Note: the PDK is modified. The flow below ran on ASAP7 with modified .lib files, in which the cells' delays, pin capacitances and power were randomly rescaled. The results are therefore not those of the original ASAP7. The other PDK files (.lef, .gds, wire RC) are unchanged.

===== src/rtl/data_mem_bridge.sv =====
// rtl/data_mem_bridge.sv - pipeline data-port to req/ack memory bridge with access timeout
module data_mem_bridge #(
  parameter int                    WORD_SIZE = 16,
  parameter int                    TIMEOUT   = 255,
  parameter logic [WORD_SIZE-1:0]  ERR_DATA  = 16'hDEAD
) (
  input  logic                 Clock,
  input  logic                 Reset,
  input  logic [WORD_SIZE-1:0] DataAddr,
  input  logic [WORD_SIZE-1:0] DataOut,
  input  logic                 ReadData,
  input  logic                 WriteData,
  output logic [WORD_SIZE-1:0] DataIn,
  output logic                 DataWaitreq,
  output logic [WORD_SIZE-1:0] MemAddr,
  output logic [WORD_SIZE-1:0] MemWData,
  output logic                 MemReq,
  output logic                 MemWe,
  input  logic                 MemAck,
  input  logic [WORD_SIZE-1:0] MemRData,
  output logic                 BusError
);

  localparam int             CW      = $clog2(TIMEOUT + 1);
  localparam logic [CW-1:0]  TO_LAST = CW'(TIMEOUT - 1);

  typedef enum logic [1:0] {IDLE, REQ, DONE} state_t;

  state_t        state, state_next;
  logic [CW-1:0] cnt;
  logic          access;
  logic          timed_out;

  assign access      = ReadData | WriteData;
  assign timed_out   = !MemAck && (cnt == TO_LAST);
  assign DataWaitreq = access && (state != DONE);

  always_ff @(posedge Clock) begin
    if (Reset) state <= IDLE;
    else       state <= state_next;
  end

  always_comb begin
    state_next = state;
    case (state)
      IDLE:    if (access) state_next = REQ;
      REQ:     if (MemAck || timed_out) state_next = DONE;
      DONE:    state_next = IDLE;
      default: state_next = IDLE;
    endcase
  end

  // Request fields are captured once in IDLE and held for the whole REQ phase.
  always_ff @(posedge Clock) begin
    if (Reset) begin
      MemAddr  <= '0;
      MemWData <= '0;
      MemWe    <= 1'b0;
      MemReq   <= 1'b0;
      DataIn   <= '0;
      BusError <= 1'b0;
      cnt      <= '0;
    end else begin
      case (state)
        IDLE: begin
          if (access) begin
            MemAddr  <= DataAddr;
            MemWData <= DataOut;
            MemWe    <= WriteData;
            MemReq   <= 1'b1;
            cnt      <= '0;
          end
        end
        REQ: begin
          if (MemAck) begin
            if (!MemWe) DataIn <= MemRData;
            MemReq <= 1'b0;
          end else if (timed_out) begin
            if (!MemWe) DataIn <= ERR_DATA;
            MemReq   <= 1'b0;
            BusError <= 1'b1;
          end else begin
            cnt <= cnt + 1'b1;
          end
        end
        default: ;
      endcase
    end
  end

endmodule

===== config.mk =====
export PLATFORM = asap7
export DESIGN_NAME = data_mem_bridge
export DESIGN_NICKNAME = d
export VERILOG_FILES = /design/src/rtl/data_mem_bridge.sv
export SDC_FILE = /design/constraint.sdc
export NUM_CORES = 1
export LEC_CHECK = 0
export BUFFER_PORTS_ARGS = -buffer_cell BUFx2_ASAP7_75t_R
export CAP_MARGIN = 10
export CORE_ASPECT_RATIO = 1.25
export CORE_UTILIZATION = 44
export CORNER = WC
export CTS_CLUSTER_SIZE = 28
export DETAILED_ROUTE_END_ITERATION = 7
export PLACE_DENSITY = 0.71
export SLEW_MARGIN = 30
export SYNTH_ARGS = -nofsm -noshare
export SYNTH_HDL_FRONTEND = slang
export SYNTH_SLANG_ARGS = --single-unit
export WC_NLDM_LIB_FILES = /design/modified/asap7sc7p5t_AO_RVT_SS_nldm_211120.lib /design/modified/asap7sc7p5t_INVBUF_RVT_SS_nldm_220122.lib /design/modified/asap7sc7p5t_OA_RVT_SS_nldm_211120.lib /design/modified/asap7sc7p5t_SIMPLE_RVT_SS_nldm_211120.lib /design/modified/asap7sc7p5t_SEQ_RVT_SS_nldm_220123.lib

===== constraint.sdc =====
# times in ps, capacitances in fF
create_clock -name Clock -period 400 [get_ports Clock]
set_input_delay 20 -clock Clock [delete_from_list [all_inputs] [get_ports Clock]]
set_output_delay 20 -clock Clock [all_outputs]
set_load 1 [all_outputs]

===== asap7_excerpts/config.mk =====
# Excerpt of asap7/config.mk
# A value set with ?= is a default, which the design's own settings replace.
export DONT_USE_CELLS          = *x1p*_ASAP7* *xp*_ASAP7*
export DONT_USE_CELLS          += SDF* ICG*
export IO_PLACER_H             ?= M4
export IO_PLACER_V             ?= M5
export PLACE_DENSITY ?= 0.60
export MIN_ROUTING_LAYER       ?= M2
export MIN_CLK_ROUTING_LAYER   ?= M4
export MAX_ROUTING_LAYER       ?= M7

===== asap7_excerpts/tech.lef =====
# Excerpt of asap7/lef/asap7_tech_1x_201209.lef
LAYER M2
  TYPE ROUTING ;
  DIRECTION HORIZONTAL ;
  WIDTH 0.018 ;
  PITCH 0.045 0.036 ;
END M2
LAYER M3
  TYPE ROUTING ;
  DIRECTION VERTICAL ;
  PITCH 0.036 ;
  WIDTH 0.018 ;
END M3
LAYER M4
  TYPE ROUTING ;
  DIRECTION HORIZONTAL ;
  PITCH 0.048 ;
  WIDTH 0.024 ;
END M4
LAYER M5
  TYPE ROUTING ;
  DIRECTION VERTICAL ;
  PITCH 0.048 ;
  WIDTH 0.024 ;
END M5
LAYER M6
  TYPE ROUTING ;
  DIRECTION HORIZONTAL ;
  PITCH 0.064 ;
  WIDTH 0.032 ;
END M6
LAYER M7
  TYPE ROUTING ;
  DIRECTION VERTICAL ;
  PITCH 0.064 ;
  WIDTH 0.032 ;
  TYPE ROUTING ;
  DIRECTION VERTICAL ;
END M7
# Excerpt of asap7/lef/asap7sc7p5t_28_R_1x_220121a.lef
SITE asap7sc7p5t
  CLASS CORE ;
  SIZE 0.054 BY 0.270 ;
END asap7sc7p5t

===== asap7_excerpts/setRC.tcl =====
# Excerpt of asap7/setRC.tcl
# Resistance in kohm and capacitance in fF, per um of wire. Final timing uses extracted values instead.
set_layer_rc -layer M2 -resistance 4.62311E-02 -capacitance 1.84542E-01
set_layer_rc -layer M3 -resistance 3.63251E-02 -capacitance 1.53955E-01
set_layer_rc -layer M4 -resistance 2.03083E-02 -capacitance 1.89434E-01
set_layer_rc -layer M5 -resistance 1.93005E-02 -capacitance 1.71593E-01
set_layer_rc -layer M6 -resistance 1.18619E-02 -capacitance 1.76146E-01
set_layer_rc -layer M7 -resistance 1.25311E-02 -capacitance 1.47030E-01
set_wire_rc -signal -resistance 3.23151E-02 -capacitance 1.73323E-01
set_wire_rc -clock -resistance 5.13971E-02 -capacitance 1.44549E-01

===== asap7_excerpts/modified/cells.lib =====
/* modified .lib (not the original values) */
/* Excerpt of the modified library that the flow read. Cells: for some kinds of gate, the type with
   the most instances after synthesis of the first run. It also covers part of the worst setup path
   after synthesis of the first run. Some of that path's arcs have their delay table, with only the
   index points near the path's slews and loads. Of an arc's conditions, only those that set its
   delay on the path are kept. The other tables are samples, cut to their first index points. Units
   and nominal conditions, the same in each file, are given once. Everything else is left out. */
/* /design/modified/asap7sc7p5t_AO_RVT_SS_nldm_211120.lib (modified) */
library (asap7sc7p5t_AO_RVT_SS_nldm_211120) {
  delay_model : table_lookup;
  capacitive_load_unit (1,ff);
  leakage_power_unit : "1pW";
  time_unit : "1ps";
  voltage_unit : "1V";
  nom_voltage : 0.63;
  lu_table_template (delay_template_7x7_x1) {
    variable_1 : input_net_transition;
    variable_2 : total_output_net_capacitance;
  }
  cell (AO21x1_ASAP7_75t_R) {
    area : 0.08748;
    leakage_power () {
      value : 1436.01;
    }
    pin (Y) {
      direction : output;
      function : "(A1 * A2) + (B)";
      max_capacitance : 46.08;
      timing () {
        related_pin : "A1";
        timing_sense : positive_unate;
        timing_type : combinational;
        cell_rise (delay_template_7x7_x1) {
          index_1 ("5, 10");
          index_2 ("0.72, 1.44, 2.88");
          values ( \
            "27.9647, 33.9153, 44.8788", \
            "29.3957, 35.3499, 46.3118" \
          );
        }
      }
    }
    pin (A1) {
      direction : input;
      capacitance : 0.375589;
      rise_capacitance : 0.375589;
      fall_capacitance : 0.370154;
    }
    pin (A2) {
      direction : input;
      capacitance : 0.385624;
      rise_capacitance : 0.38545;
      fall_capacitance : 0.385624;
    }
    pin (B) {
      direction : input;
      capacitance : 0.386273;
      rise_capacitance : 0.383499;
      fall_capacitance : 0.386273;
    }
  }
}
/* /design/modified/asap7sc7p5t_INVBUF_RVT_SS_nldm_220122.lib (modified) */
library (asap7sc7p5t_INVBUF_RVT_SS_nldm_211120) {
  lu_table_template (delay_template_7x7_x1) {
    variable_1 : input_net_transition;
    variable_2 : total_output_net_capacitance;
  }
  power_lut_template (power_template_7x7_x1) {
    variable_1 : input_transition_time;
    variable_2 : total_output_net_capacitance;
  }
  cell (BUFx12f_ASAP7_75t_R) {
    area : 0.26244;
    pin (Y) {
      direction : output;
      function : "A";
      max_capacitance : 368.64;
      timing () {
        related_pin : "A";
        timing_sense : positive_unate;
        timing_type : combinational;
        cell_fall (delay_template_7x7_x1) {
          index_1 ("10, 20, 40, 80");
          index_2 ("5.76, 11.52");
          values ( \
            "25.2436, 28.6793", \
            "28.7687, 32.2147", \
            "35.5461, 39.0712", \
            "45.4087, 49.123" \
          );
        }
      }
    }
    pin (A) {
      direction : input;
      capacitance : 2.19755;
      rise_capacitance : 2.19755;
      fall_capacitance : 2.19657;
    }
  }
  cell (BUFx6f_ASAP7_75t_R) {
    area : 0.1458;
    leakage_power () {
      value : 4299.86;
    }
    pin (Y) {
      direction : output;
      function : "A";
      max_capacitance : 184.32;
      internal_power () {
        related_pin : "A";
        rise_power (power_template_7x7_x1) {
          index_1 ("5, 10, 20");
          index_2 ("2.88, 5.76");
          values ( \
            "0.507495, 0.529093", \
            "0.501552, 0.522713", \
            "0.487011, 0.504528" \
          );
        }
      }
    }
    pin (A) {
      direction : input;
      capacitance : 1.13043;
      rise_capacitance : 1.13043;
      fall_capacitance : 1.1292;
    }
  }
  cell (INVx1_ASAP7_75t_R) {
    area : 0.04374;
    leakage_power () {
      value : 643.514;
    }
    pin (Y) {
      direction : output;
      function : "!A";
      max_capacitance : 46.08;
      timing () {
        related_pin : "A";
        timing_sense : negative_unate;
        timing_type : combinational;
        cell_rise (delay_template_7x7_x1) {
          index_1 ("5, 10");
          index_2 ("0.72, 1.44, 2.88");
          values ( \
            "7.94882, 11.6986, 19.103", \
            "9.3644, 13.1401, 20.5529" \
          );
        }
      }
    }
    pin (A) {
      direction : input;
      capacitance : 0.474588;
      rise_capacitance : 0.474588;
      fall_capacitance : 0.474052;
    }
  }
}
/* /design/modified/asap7sc7p5t_OA_RVT_SS_nldm_211120.lib (modified) */
library (asap7sc7p5t_OA_RVT_SS_nldm_211120) {
  lu_table_template (delay_template_7x7_x1) {
    variable_1 : input_net_transition;
    variable_2 : total_output_net_capacitance;
  }
  power_lut_template (power_template_7x7_x1) {
    variable_1 : input_transition_time;
    variable_2 : total_output_net_capacitance;
  }
  cell (OA211x2_ASAP7_75t_R) {
    area : 0.11664;
    leakage_power () {
      value : 2783.45;
    }
    pin (Y) {
      direction : output;
      function : "(A1 * B * C) + (A2 * B * C)";
      max_capacitance : 92.16;
      timing () {
        related_pin : "B";
        timing_sense : positive_unate;
        timing_type : combinational;
        when : "(A1 * A2 * C)";
        cell_fall (delay_template_7x7_x1) {
          index_1 ("10, 20, 40, 80");
          index_2 ("1.44, 2.88");
          values ( \
            "48.3883, 53.9288", \
            "51.2386, 56.7768", \
            "57.4904, 63.0248", \
            "71.0195, 76.4077" \
          );
        }
      }
      timing () {
        related_pin : "B";
        timing_sense : positive_unate;
        timing_type : combinational;
        when : "(A1 * !A2 * C)";
        cell_fall (delay_template_7x7_x1) {
          index_1 ("10, 20, 40, 80");
          index_2 ("1.44, 2.88");
          values ( \
            "48.1761, 53.8948", \
            "51.0552, 56.7788", \
            "57.3436, 63.0569", \
            "70.8927, 76.5741" \
          );
        }
      }
      internal_power () {
        related_pin : "C";
        when : "(!A1 * A2 * B)";
        rise_power (power_template_7x7_x1) {
          index_1 ("5, 10");
          index_2 ("1.44, 2.88, 5.76");
          values ( \
            "0.248031, 0.254531, 0.263772", \
            "0.246865, 0.253384, 0.262711" \
          );
        }
      }
    }
    pin (A1) {
      direction : input;
      capacitance : 0.380115;
      rise_capacitance : 0.378045;
      fall_capacitance : 0.380115;
    }
    pin (A2) {
      direction : input;
      capacitance : 0.404379;
      rise_capacitance : 0.404379;
      fall_capacitance : 0.404001;
    }
    pin (B) {
      direction : input;
      capacitance : 0.306551;
      rise_capacitance : 0.306551;
      fall_capacitance : 0.302345;
    }
    pin (C) {
      direction : input;
      capacitance : 0.315131;
      rise_capacitance : 0.315131;
      fall_capacitance : 0.309346;
    }
  }
}
/* /design/modified/asap7sc7p5t_SIMPLE_RVT_SS_nldm_211120.lib (modified) */
library (asap7sc7p5t_SIMPLE_RVT_SS_nldm_211120) {
  lu_table_template (delay_template_7x7_x1) {
    variable_1 : input_net_transition;
    variable_2 : total_output_net_capacitance;
  }
  cell (AND3x1_ASAP7_75t_R) {
    area : 0.08748;
    leakage_power () {
      value : 1115.77;
    }
    pin (Y) {
      direction : output;
      function : "(A * B * C)";
      max_capacitance : 46.08;
      timing () {
        related_pin : "A";
        timing_sense : positive_unate;
        timing_type : combinational;
        cell_rise (delay_template_7x7_x1) {
          index_1 ("5, 10, 20");
          index_2 ("0.72, 1.44");
          values ( \
            "19.4178, 22.9502", \
            "20.1508, 23.6623", \
            "21.8309, 25.3528" \
          );
        }
      }
    }
    pin (A) {
      direction : input;
      capacitance : 0.477341;
      rise_capacitance : 0.47593;
      fall_capacitance : 0.477341;
    }
    pin (B) {
      direction : input;
      capacitance : 0.444686;
      rise_capacitance : 0.444686;
      fall_capacitance : 0.436726;
    }
    pin (C) {
      direction : input;
      capacitance : 0.443998;
      rise_capacitance : 0.443998;
      fall_capacitance : 0.434501;
    }
  }
  cell (NAND2x1_ASAP7_75t_R) {
    area : 0.08748;
    leakage_power () {
      value : 622.139;
    }
    pin (Y) {
      direction : output;
      function : "(!A) + (!B)";
      max_capacitance : 46.08;
      timing () {
        related_pin : "A";
        timing_sense : negative_unate;
        timing_type : combinational;
        cell_rise (delay_template_7x7_x1) {
          index_1 ("5, 10, 20");
          index_2 ("0.72, 1.44");
          values ( \
            "11.3222, 14.9123", \
            "12.5658, 16.1867", \
            "15.2416, 18.8406" \
          );
        }
      }
    }
    pin (A) {
      direction : input;
      capacitance : 0.850907;
      rise_capacitance : 0.850907;
      fall_capacitance : 0.821026;
    }
    pin (B) {
      direction : input;
      capacitance : 0.850488;
      rise_capacitance : 0.850404;
      fall_capacitance : 0.850488;
    }
  }
  cell (NOR2x1_ASAP7_75t_R) {
    area : 0.08748;
    leakage_power () {
      value : 1041.45;
    }
    pin (Y) {
      direction : output;
      function : "(!A * !B)";
      max_capacitance : 46.08;
      timing () {
        related_pin : "A";
        timing_sense : negative_unate;
        timing_type : combinational;
        cell_rise (delay_template_7x7_x1) {
          index_1 ("5, 10");
          index_2 ("0.72, 1.44");
          values ( \
            "9.90074, 13.2023", \
            "11.0595, 14.3856" \
          );
        }
      }
    }
    pin (A) {
      direction : input;
      capacitance : 0.770968;
      rise_capacitance : 0.748735;
      fall_capacitance : 0.770968;
    }
    pin (B) {
      direction : input;
      capacitance : 0.783636;
      rise_capacitance : 0.783636;
      fall_capacitance : 0.782223;
    }
  }
  cell (OR2x2_ASAP7_75t_R) {
    area : 0.08748;
    leakage_power () {
      value : 2174.84;
    }
    pin (Y) {
      direction : output;
      function : "(A) + (B)";
      max_capacitance : 92.16;
      timing () {
        related_pin : "B";
        timing_sense : positive_unate;
        timing_type : combinational;
        cell_fall (delay_template_7x7_x1) {
          index_1 ("10, 20, 40");
          index_2 ("1.44, 2.88, 5.76");
          values ( \
            "30.9357, 35.4266, 42.8309", \
            "33.3636, 37.8651, 45.2709", \
            "38.7311, 43.197, 50.5636" \
          );
        }
      }
    }
    pin (A) {
      direction : input;
      capacitance : 0.378427;
      rise_capacitance : 0.371714;
      fall_capacitance : 0.378427;
    }
    pin (B) {
      direction : input;
      capacitance : 0.389457;
      rise_capacitance : 0.389457;
      fall_capacitance : 0.388652;
    }
  }
  cell (XOR2x2_ASAP7_75t_R) {
    area : 0.16038;
    leakage_power () {
      value : 3620.68;
    }
    pin (Y) {
      direction : output;
      function : "(A * !B) + (!A * B)";
      max_capacitance : 92.16;
      timing () {
        related_pin : "A";
        timing_sense : positive_unate;
        timing_type : combinational;
        when : "!B";
        cell_rise (delay_template_7x7_x1) {
          index_1 ("5, 10");
          index_2 ("1.44, 2.88, 5.76");
          values ( \
            "28.509, 33.7784, 42.8577", \
            "29.7661, 35.0243, 44.0971" \
          );
        }
      }
    }
    pin (A) {
      direction : input;
      capacitance : 0.745584;
      rise_capacitance : 0.689486;
      fall_capacitance : 0.745584;
    }
    pin (B) {
      direction : input;
      capacitance : 0.793017;
      rise_capacitance : 0.793017;
      fall_capacitance : 0.785974;
    }
  }
}
/* /design/modified/asap7sc7p5t_SEQ_RVT_SS_nldm_220123.lib (modified) */
library (asap7sc7p5t_SEQ_RVT_SS_nldm_220123) {
  lu_table_template (delay_template_7x7) {
    variable_1 : input_net_transition;
    variable_2 : total_output_net_capacitance;
  }
  power_lut_template (passive_power_template_7x1) {
    variable_1 : input_transition_time;
  }
  cell (DFFHQNx1_ASAP7_75t_R) {
    area : 0.2916;
    leakage_power () {
      value : 1983.39;
    }
    pin (QN) {
      direction : output;
      function : "IQN";
      max_capacitance : 46.08;
      timing () {
        related_pin : "CLK";
        timing_sense : non_unate;
        timing_type : rising_edge;
        cell_fall (delay_template_7x7) {
          index_1 ("5, 10");
          index_2 ("2.88, 5.76");
          values ( \
            "101.169, 122.493", \
            "103.209, 124.54" \
          );
        }
      }
    }
    pin (CLK) {
      direction : input;
      capacitance : 0.41984;
      rise_capacitance : 0.419773;
      fall_capacitance : 0.41984;
      internal_power () {
        when : "(!D * !QN)";
        fall_power (passive_power_template_7x1) {
          index_1 ("5, 10");
          values ( \
            "0.704031, 0.70075" \
          );
        }
      }
    }
    pin (D) {
      direction : input;
      capacitance : 0.493242;
      rise_capacitance : 0.493242;
      fall_capacitance : 0.487538;
    }
    ff (IQN,IQNN) {
      clocked_on : "CLK";
      next_state : "!D";
    }
  }
}

# results with the modified .lib
* Use of the excerpt's cells after synthesis of the first run
Instances and area:
- INVx1 | number 65, total area 2.843 um^2
- DFFHQNx1 | number 61, total area 17.788 um^2
- OA211x2 | number 41, total area 4.782 um^2
- OR2x2 | number 30, total area 2.624 um^2
- BUFx6f | number 28, total area 4.082 um^2
- AO21x1 | number 11, total area 0.962 um^2
- AND3x1 | number 7, total area 0.612 um^2
- BUFx12f | number 4, total area 1.050 um^2
- NOR2x1 | number 4, total area 0.350 um^2
- NAND2x1 | number 3, total area 0.262 um^2
- XOR2x2 | number 1, total area 0.160 um^2
- other types (15) | number 73, total area 8.267 um^2
- all cells | number 328, total area 43.784 um^2

* Cell delays on the worst setup path before layout of the first run
Ideal clock, no wire load.
Launch: path kind register -> register, clock arrival at the launching flip-flop 0.0 ps
Arc by arc:
- DFFHQNx1 | pins CLK->QN, edge in and out rise->fall, slew at the input 0.0 ps, output load 3.67 fF, arc delay 105.0 ps, arrival at the output 105.0 ps
- OA211x2 | pins B->Y, edge in and out fall->fall, slew at the input 69.8 ps, output load 2.20 fF, arc delay 70.4 ps, arrival at the output 175.4 ps
- BUFx12f | pins A->Y, edge in and out fall->fall, slew at the input 25.3 ps, output load 9.31 fF, arc delay 32.7 ps, arrival at the output 208.1 ps
- BUFx12f | pins A->Y, edge in and out fall->fall, slew at the input 16.0 ps, output load 4.58 fF, arc delay 26.6 ps, arrival at the output 234.8 ps
- OR2x2 | pins B->Y, edge in and out fall->fall, slew at the input 11.6 ps, output load 0.30 fF, arc delay 27.8 ps, arrival at the output 262.5 ps
- OA211x2 | pins B->Y, edge in and out fall->fall, slew at the input 10.3 ps, output load 1.13 fF, arc delay 47.3 ps, arrival at the output 309.8 ps
- BUFx6f | pins A->Y, edge in and out fall->fall, slew at the input 20.4 ps, output load 0.49 fF, arc delay 25.9 ps, arrival at the output 335.7 ps
At the end point: arrival time 335.7 ps, data required time 391.2 ps, setup slack 55.5 ps

# results with the modified .lib
==> run metrics, run 1 <==
GRT Residual Overflow 0; YS warnings 1; PD cells 8210 nW/um^2; die area 144 um^2; Hold Path Class primary input to flip-flop; vias post-DR 3,290; FP Rows 41; First-pass DRT Iterations 4; setup tns final 0 ps; Iteration-0 DRC Markers 70; Die Y 13.2 um; final instance count without filler cells 581; commonest non-fill, non-tap cell in the layout BUFx2; largest area contributor in the netlist DFFHQNx1; top cell type's share of synthesized area 40.6%; Core Box Area 98.0 um^2; Routed WL 892 um; DRC 0; nets@finish 548; total power 462 uW; ys flop type DFFHQNx1; Placer Congestion 0.517; Max Fanout on Critical Path 11; Final Cycle Share 94.5%; Fillers 488; clock root cell BUFx4; CTS buffer count 9; leakage 574 nW; Clk pin slew, worst setup/hold paths 30 ps; largest cells by area after synthesis DFFHQNx1 (41%), OA211x2 (11%), BUFx6f (9.3%); largest net degree at the start of global routing 27; postcts setup bufs 0; Routed Antenna Nets 0; setup violators final 0; RSZ-0062 raised after global routing no; Slew HR 57.9%; final clock skew 5.05 ps; Seq/Total Area, Yosys 40.6%; vias in the first global route 3,265; Slew @ Worst Pin 135 ps; initial core utilization 44.7%; worst path arrival time 446 ps; final slew viol count 0; Vias/cell 5.66; Die Wd 10.9 um; post-synth cell types 26; number of buffers added on ports 104; clock latency at the later pin of the worst-skew pair 87 ps; routed len/inst 1.54 um; Worst VDD drop 3.33 mV; most frequent cells in the layout BUFx2 (206), INVx1 (66), DFFHQNx1 (61); Synth Cell Area 43.8 um^2; Placed Cells incl. Taps 466; io pins 105; R2R Path Start cnt[3]$_SDFFE_PP0P_; WP data required 468 ps; diode count 0; max_cap viols 0; share of layout cells above drive strength 1 64.7%; final hold vios 0; Synth async-reset ratio 0%; Clock Tree Buf Depth 2; H-tree levels 3; hold path startpoint MemRData[4]; area delta synth->final 28.7%; total track usage 7.77%; first-pass GRT wire length 1480 um; Startpoint Class flip-flop; post-route cell area 56.3 um^2; fin crit period 378 ps; CTS tree done; Worst Setup End Kind flip-flop; syn_area_per_cell 0.133 um^2; Resized cells post-CTS 0; worst setup path class flip-flop to flip-flop; Synth Instances 328; synthesized net count 381; CP Launch Point cnt[3]$_SDFFE_PP0P_; CTS Sinks 61; dpl hpwl 596 um; placed standard-cell area 47.7 um^2; Max Freq 2650 MHz; status finished clean; number of synthesized register bits 61
## per-layer routing
metal	vias to the layer above	wire [um]	GRT usage, %
M4	54	95	4.10
M3	192	409	14.8
M6	0	0	0
M2	1680	351	16.5
M7	-	0	0
M1	1364	-	-
M5	0	36	2.85
## area by class of cell
type / count / area [um^2] / area share, %
Timing Repair Buffer: 209 / 15.5 / 27.4
Clock inverter: 6 / 0.452 / 0.802
Multi-Input combinational cell: 143 / 16.1 / 28.6
Tap cell: 82 / 2.39 / 4.24
Sequential cell: 61 / 17.8 / 31.6
Inverter: 71 / 3.19 / 5.67
Clock buffer: 9 / 0.919 / 1.63
## state kept, by name, indices dropped and copies added, names as in the netlist
| register | count |
|---|---|
| MemReq | 1 |
| BusError | 1 |
| DataIn | 16 |
| state | 2 |
| MemWe | 1 |
| MemWData | 16 |
| cnt | 8 |
| MemAddr | 16 |
## cells in the mapped netlist (6+ instances only)
cell and n:
AOI221x1 10, INVx1 65, AND3x1 7, OR2x4 7
INVx2 6, AO21x1 11, BUFx2 21, DFFHQNx1 61
OA21x2 8, OR2x2 30, OA211x2 41, BUFx6f 28
## through the flow
stage | setup WS [ps] | hold slack, ps | util, %
floorplan | 55.5 | 16.4 | -
global placement | 63.3 | 56.3 | 48.6
detailed placement | 58.5 | 57.6 | 48.6
CTS | 28.6 | 0.801 | 57.4
global route | 11.0 | 0.0843 | 57.5
finish | 22.0 | 3.85 | 57.5
## worst paths after layout
kind | cells after the start | slack (ps) | end
worst max-delay path | 5 | 22 | DataIn[5]$_SDFFE_PP0P_
worst min-delay path | 3 | 4 | DataIn[4]$_SDFFE_PP0P_
worst max register to register | 5 | 22 | DataIn[5]$_SDFFE_PP0P_
worst min register to register | 1 | 85 | cnt[6]$_SDFFE_PP0P_
## cells by family (layout without fill, tap and decap cells)
kind of cell	Yosys count	after routing	synth area share (%)
buffers and inverters	124	295	22.5
AND/OR/NAND/NOR	66	66	14.5
flip-flops	61	61	40.6
XOR/XNOR	1	1	0.366
AO/OA/AOI/OAI	76	76	22.0
## critical path, cell delays in order (launching register included)
cell      delay, ps
DFFHQNx1        109
OR5x1            72
OA31x2           47
OR2x2            54
AOI221x1         37
BUFx2            37
## repair_timing
action                     CTS  global route
hold endpoints to repair    49             1
hold buffers                99             1
setup endpoints to repair    0             0
## where the power goes
group	switching (mW)	total, mW	leakage [nW]	internal (mW)
logic	0.0326	0.114	451	0.0807
registers	0.00374	0.251	105	0.247
clock network	0.0483	0.0978	17.4	0.0495
total	0.0847	0.462	574	0.377
Power figures use the tool's default switching activity.
==> inputs of run 2 (changes only) <==
Settings changed: CELL_PAD_IN_SITES_DETAIL_PLACEMENT from default to 1, CELL_PAD_IN_SITES_GLOBAL_PLACEMENT from default to 2, CORE_UTILIZATION 44 to 33, PLACE_DENSITY 0.71 to default, PLACE_DENSITY_LB_ADDON from default to 0.1.
# results with the modified .lib
==> run metrics, run 2 (synthesis gave the netlist of run 1 again) <==
Slew HR 70.8%; Cell Chain, Critical Path OR5x1 > OA31x2 > OR2x2 > AOI221x1 > BUFx2; final slew viol count 0; CTS buffer count 9; r2r setup slk 26 ps; total power 493 uW; vias in the first global route 3,519; FP Rows 47; die area 183 um^2; routed len/inst 1.60 um; final worst slack 26.0 ps; Fillers 917; Iteration-0 DRC Markers 19; RSZ-0062 raised after global routing no; Max Fanout on Critical Path 11; worst path arrival time 443 ps; first-pass GRT wire length 1550 um; GRT Residual Overflow 0; number of buffers added on ports 104; diode count 0; switching share of power 18.3%; dpl hpwl 646 um; Final Cycle Share 93.5%; WP data required 469 ps; area delta synth->final 31.4%; pre-CTS setup slack 58.1 ps; final clock skew 5.44 ps; most frequent cells in the layout BUFx2 (213), INVx1 (66), DFFHQNx1 (61); Routed Antenna Nets 0; sw power 90.2 uW; Int Pwr 402 uW; Die Wd 12.3 um; Slew @ Worst Pin 93.4 ps; Seq pwr share 50.8%; Clk pin slew, worst setup/hold paths 31 ps; H-tree levels 3; Die Y 14.9 um; Vias/cell 5.46; largest net degree at the start of global routing 38; power share of the combinational group 23.1%; worst setup path class flip-flop to flip-flop; CTS tree done; clock group share of total power 26.1%; PD cells 8570 nW/um^2; max_cap viols 0; Resized cells post-CTS 0; initial core utilization 33.6%; nets@finish 554; setup tns final 0 ps; CP max stage delay 111 ps; Max Freq 2670 MHz; CTS Sinks 61; fin crit period 374 ps; Core Box Area 130 um^2; io pins 105; Startpoint Class flip-flop; total track usage 6.56%; clock root cell BUFx4; final hold vios 0; Worst Setup End Kind flip-flop; slowest CP cell DFFHQNx1; Largest regs DataIn x16, MemAddr x16, MemWData x16; Routed WL 957 um; Placer Congestion 0.517; share of layout cells above drive strength 1 65.2%; DRC 0; Worst VDD drop 3.02 mV; commonest non-fill, non-tap cell in the layout BUFx2; First-pass DRT Iterations 3; Clock Tree Buf Depth 2; leakage 585 nW; status finished clean; clock latency at the later pin of the worst-skew pair 89 ps; vias post-DR 3,276; setup violators final 0; Hold Path Class primary input to flip-flop
run 2: worst max-delay path, delay by kind of cell (launching register included):
family | cells | cell delay [ps]
AO/OA/AOI/OAI | 2 | 81
AND/OR/NAND/NOR | 2 | 126
buffers and inverters | 1 | 35
flip-flops | 1 | 111
run 2: path summary, 6_finish.rpt:
check / from / end / depth (start not counted)
max: cnt[3]$_SDFFE_PP0P_ / DataIn[2]$_SDFFE_PP0P_ / 5
min: MemAck / cnt[2]$_SDFFE_PP0P_ / 4
max reg2reg: cnt[3]$_SDFFE_PP0P_ / DataIn[2]$_SDFFE_PP0P_ / 5
min reg2reg: cnt[6]$_SDFFE_PP0P_ / cnt[6]$_SDFFE_PP0P_ / 1
run 2: layout make-up:
cell class	instances	area, um^2	area share, %
clock inverter	5	0.394	0.684
multi-input combinational	143	16.1	28.1
timing repair buffer	215	15.8	27.5
sequential	61	17.8	30.9
clock buffer	11	1.44	2.51
tap	94	2.74	4.77
inverter	71	3.19	5.55
run 2: through the flow:
step	hold slack, ps	std cells	utilization [%]	instance area, um^2
3_3_place_gp	56.4	480	36.9	48.1
2_1_floorplan	16.4	328	-	43.8
4_1_cts	-0.124	597	44.0	57.3
5_1_grt	0.788	600	44.2	57.5
6_report	0.933	600	44.2	57.5
3_5_place_dp	57.3	480	36.9	48.1
run 2: power by group through the flow:
stage | sequential (mW) | combinational (mW) | clock [mW]
2_1_floorplan | 0.258 | 0.0996 | 0
3_3_place_gp | 0.259 | 0.0981 | 0
3_5_place_dp | 0.259 | 0.0983 | 0
4_1_cts | 0.250 | 0.115 | 0.131
5_1_grt | 0.251 | 0.120 | 0.135
6_report | 0.250 | 0.114 | 0.129
run 2: what timing repair did:
action / CTS / global route
setup buffers: 0 / 0
hold endpoints to repair: 53 / 3
hold buffers: 101 / 3
run 2: metal layers:
| metal | up-vias | GRT usage, % | routed length, um |
|---|---|---|---|
| M7 | - | 0 | 0 |
| M2 | 1697 | 12.9 | 376 |
| M6 | 0 | 0 | 0 |
| M4 | 59 | 2.42 | 72 |
| M3 | 143 | 13.1 | 452 |
| M1 | 1377 | - | - |
| M5 | 0 | 3.63 | 56 |
==> inputs of run 3 (changes only) <==
Settings changed: CORE_UTILIZATION 33 to 35.
Clock period 400 ps to 470 ps, I/O delays scaled along.
# results with the modified .lib
==> run metrics, run 3 (synthesis gave the netlist of run 1 again) <==
Hold EP cnt[2]$_SDFFE_PP0P_; dpl hpwl 645 um; leakage 583 nW; clock latency at the later pin of the worst-skew pair 88 ps; fin crit period 377 ps; Fillers 875; footprint of the multi-input gates 16.1 um^2; Startpoint Class flip-flop; worst setup path class flip-flop to flip-flop; power share of the combinational group 22.1%; r2r setup slk 93 ps; status finished clean; pre-CTS setup slack 110 ps; final worst slack 92.8 ps; total track usage 6.72%; Hold Path Class primary input to flip-flop; H-tree levels 3; Core Box Area 123 um^2; Iteration-0 DRC Markers 61; final hold vios 0; hold path startpoint MemAck; Routed WL 942 um; placed standard-cell area 47.8 um^2; switching share of power 17.2%; die area 174 um^2; DRC 0; max_cap viols 0; CTS buffer count 9; worst path arrival time 446 ps; Top Metal Used M5; M4 WL 78 um; setup violators final 0; Die Wd 12.0 um; GRT Residual Overflow 0; area delta synth->final 31.0%; setup tns final 0 ps; Worst VDD drop 2.24 mV; Worst Reg-to-Reg Cells 5; total power 435 uW; Largest regs DataIn x16, MemAddr x16, MemWData x16; final clock skew 5.32 ps; number of buffers added on ports 104; First-pass DRT Iterations 2; Worst Setup End Kind flip-flop; post-route cell area 57.4 um^2; R2R Path Start cnt[3]$_SDFFE_PP0P_; vias in the first global route 3,445; PD cells 7580 nW/um^2; CP Launch Point cnt[3]$_SDFFE_PP0P_; RSZ-0062 raised after global routing no; final slew viol count 0; CTS Sinks 61; vias post-DR 3,247; CTS tree done; largest net degree at the start of global routing 28; io pins 105; commonest non-fill, non-tap cell in the layout BUFx2; wl on M2 379 um; Routed Antenna Nets 0; WP data required 539 ps; # hold bufs at CTS 97; Max Freq 2650 MHz; sw power 74.6 uW; postcts setup bufs 0; Int Pwr 360 uW; Placer Congestion 0.537; Final Cycle Share 80.3%; first-pass GRT wire length 1520 um; nets@finish 546; Resized cells post-CTS 0; Max Fanout on Critical Path 11; worst reg2reg path endpoint DataIn[10]$_SDFFE_PP0P_; routed len/inst 1.60 um; most frequent cells in the layout BUFx2 (205), INVx1 (65), DFFHQNx1 (61); clock root cell BUFx4; Vias/cell 5.50; diode count 0; clock group share of total power 28.9%; Die Y 14.5 um; FP Rows 46; Register Area 17.8 um^2; M3 WL 443 um; Clk pin slew, worst setup/hold paths 32 ps; Slew @ Worst Pin 183 ps; Slew HR 42.7%; share of layout cells above drive strength 1 64.9%; Seq pwr share 49.0%; hold path depth 4; initial core utilization 35.5%; Clock Tree Buf Depth 2
-- run 3: cell types whose count changed in the layout (fill, tap and decap cells not counted), sizes merged --
cell / change
BUF: -5
INV: -4
CKINVDC: +1
-- run 3: final cells by class --
class / instances / share of cell area [%]
Clock buffer: 14 / 3.43
Clock inverter: 2 / 0.712
Inverter: 71 / 5.57
Multi-Input combinational cell: 143 / 28.1
Sequential cell: 61 / 31.0
Tap cell: 92 / 4.68
Timing Repair Buffer: 207 / 26.5
-- run 3: worst max-delay path, stage by stage (launching register included) --
cell,delay [ps]
DFFHQNx1,111
OR5x1,73
OA31x2,48
OR2x2,54
AOI221x1,33
BUFx2,35
-- run 3: per-layer routing --
layer | up-vias | global-route usage (%)
M1 | 1361 | -
M2 | 1690 | 13.6
M3 | 145 | 13.4
M4 | 51 | 3.25
M5 | 0 | 2.65
M6 | 0 | 0
M7 | - | 0
-- run 3: power by group through the flow --
stage	clock, mW	sequential (mW)	combinational, mW
finish	0.126	0.213	0.0959
global route	0.132	0.213	0.101
CTS	0.128	0.213	0.0966
detailed placement	0	0.220	0.0832
global placement	0	0.220	0.0831
floorplan	0	0.220	0.0849
-- run 3: how the worst max path moves through the flow --
stage | slack, ps | cells after the start | to
after floorplan | 125 | 6 | MemAddr[11]$_SDFFE_PP0P_
after global placement | 112 | 5 | cnt[4]$_SDFFE_PP0P_
after detailed placement | 110 | 5 | cnt[4]$_SDFFE_PP0P_
after CTS | 94 | 5 | DataIn[0]$_SDFFE_PP0P_
after global routing | 77 | 5 | DataIn[14]$_SDFFE_PP0P_
final | 93 | 5 | DataIn[10]$_SDFFE_PP0P_
-- run 3: through the flow --
step	hold WS [ps]	cells	util, %
detailed placement	60.7	476	38.8
CTS	1.63	589	46.4
finish	5.37	590	46.5
global placement	59.6	476	38.8
floorplan	19.9	328	-
global route	1.47	590	46.5
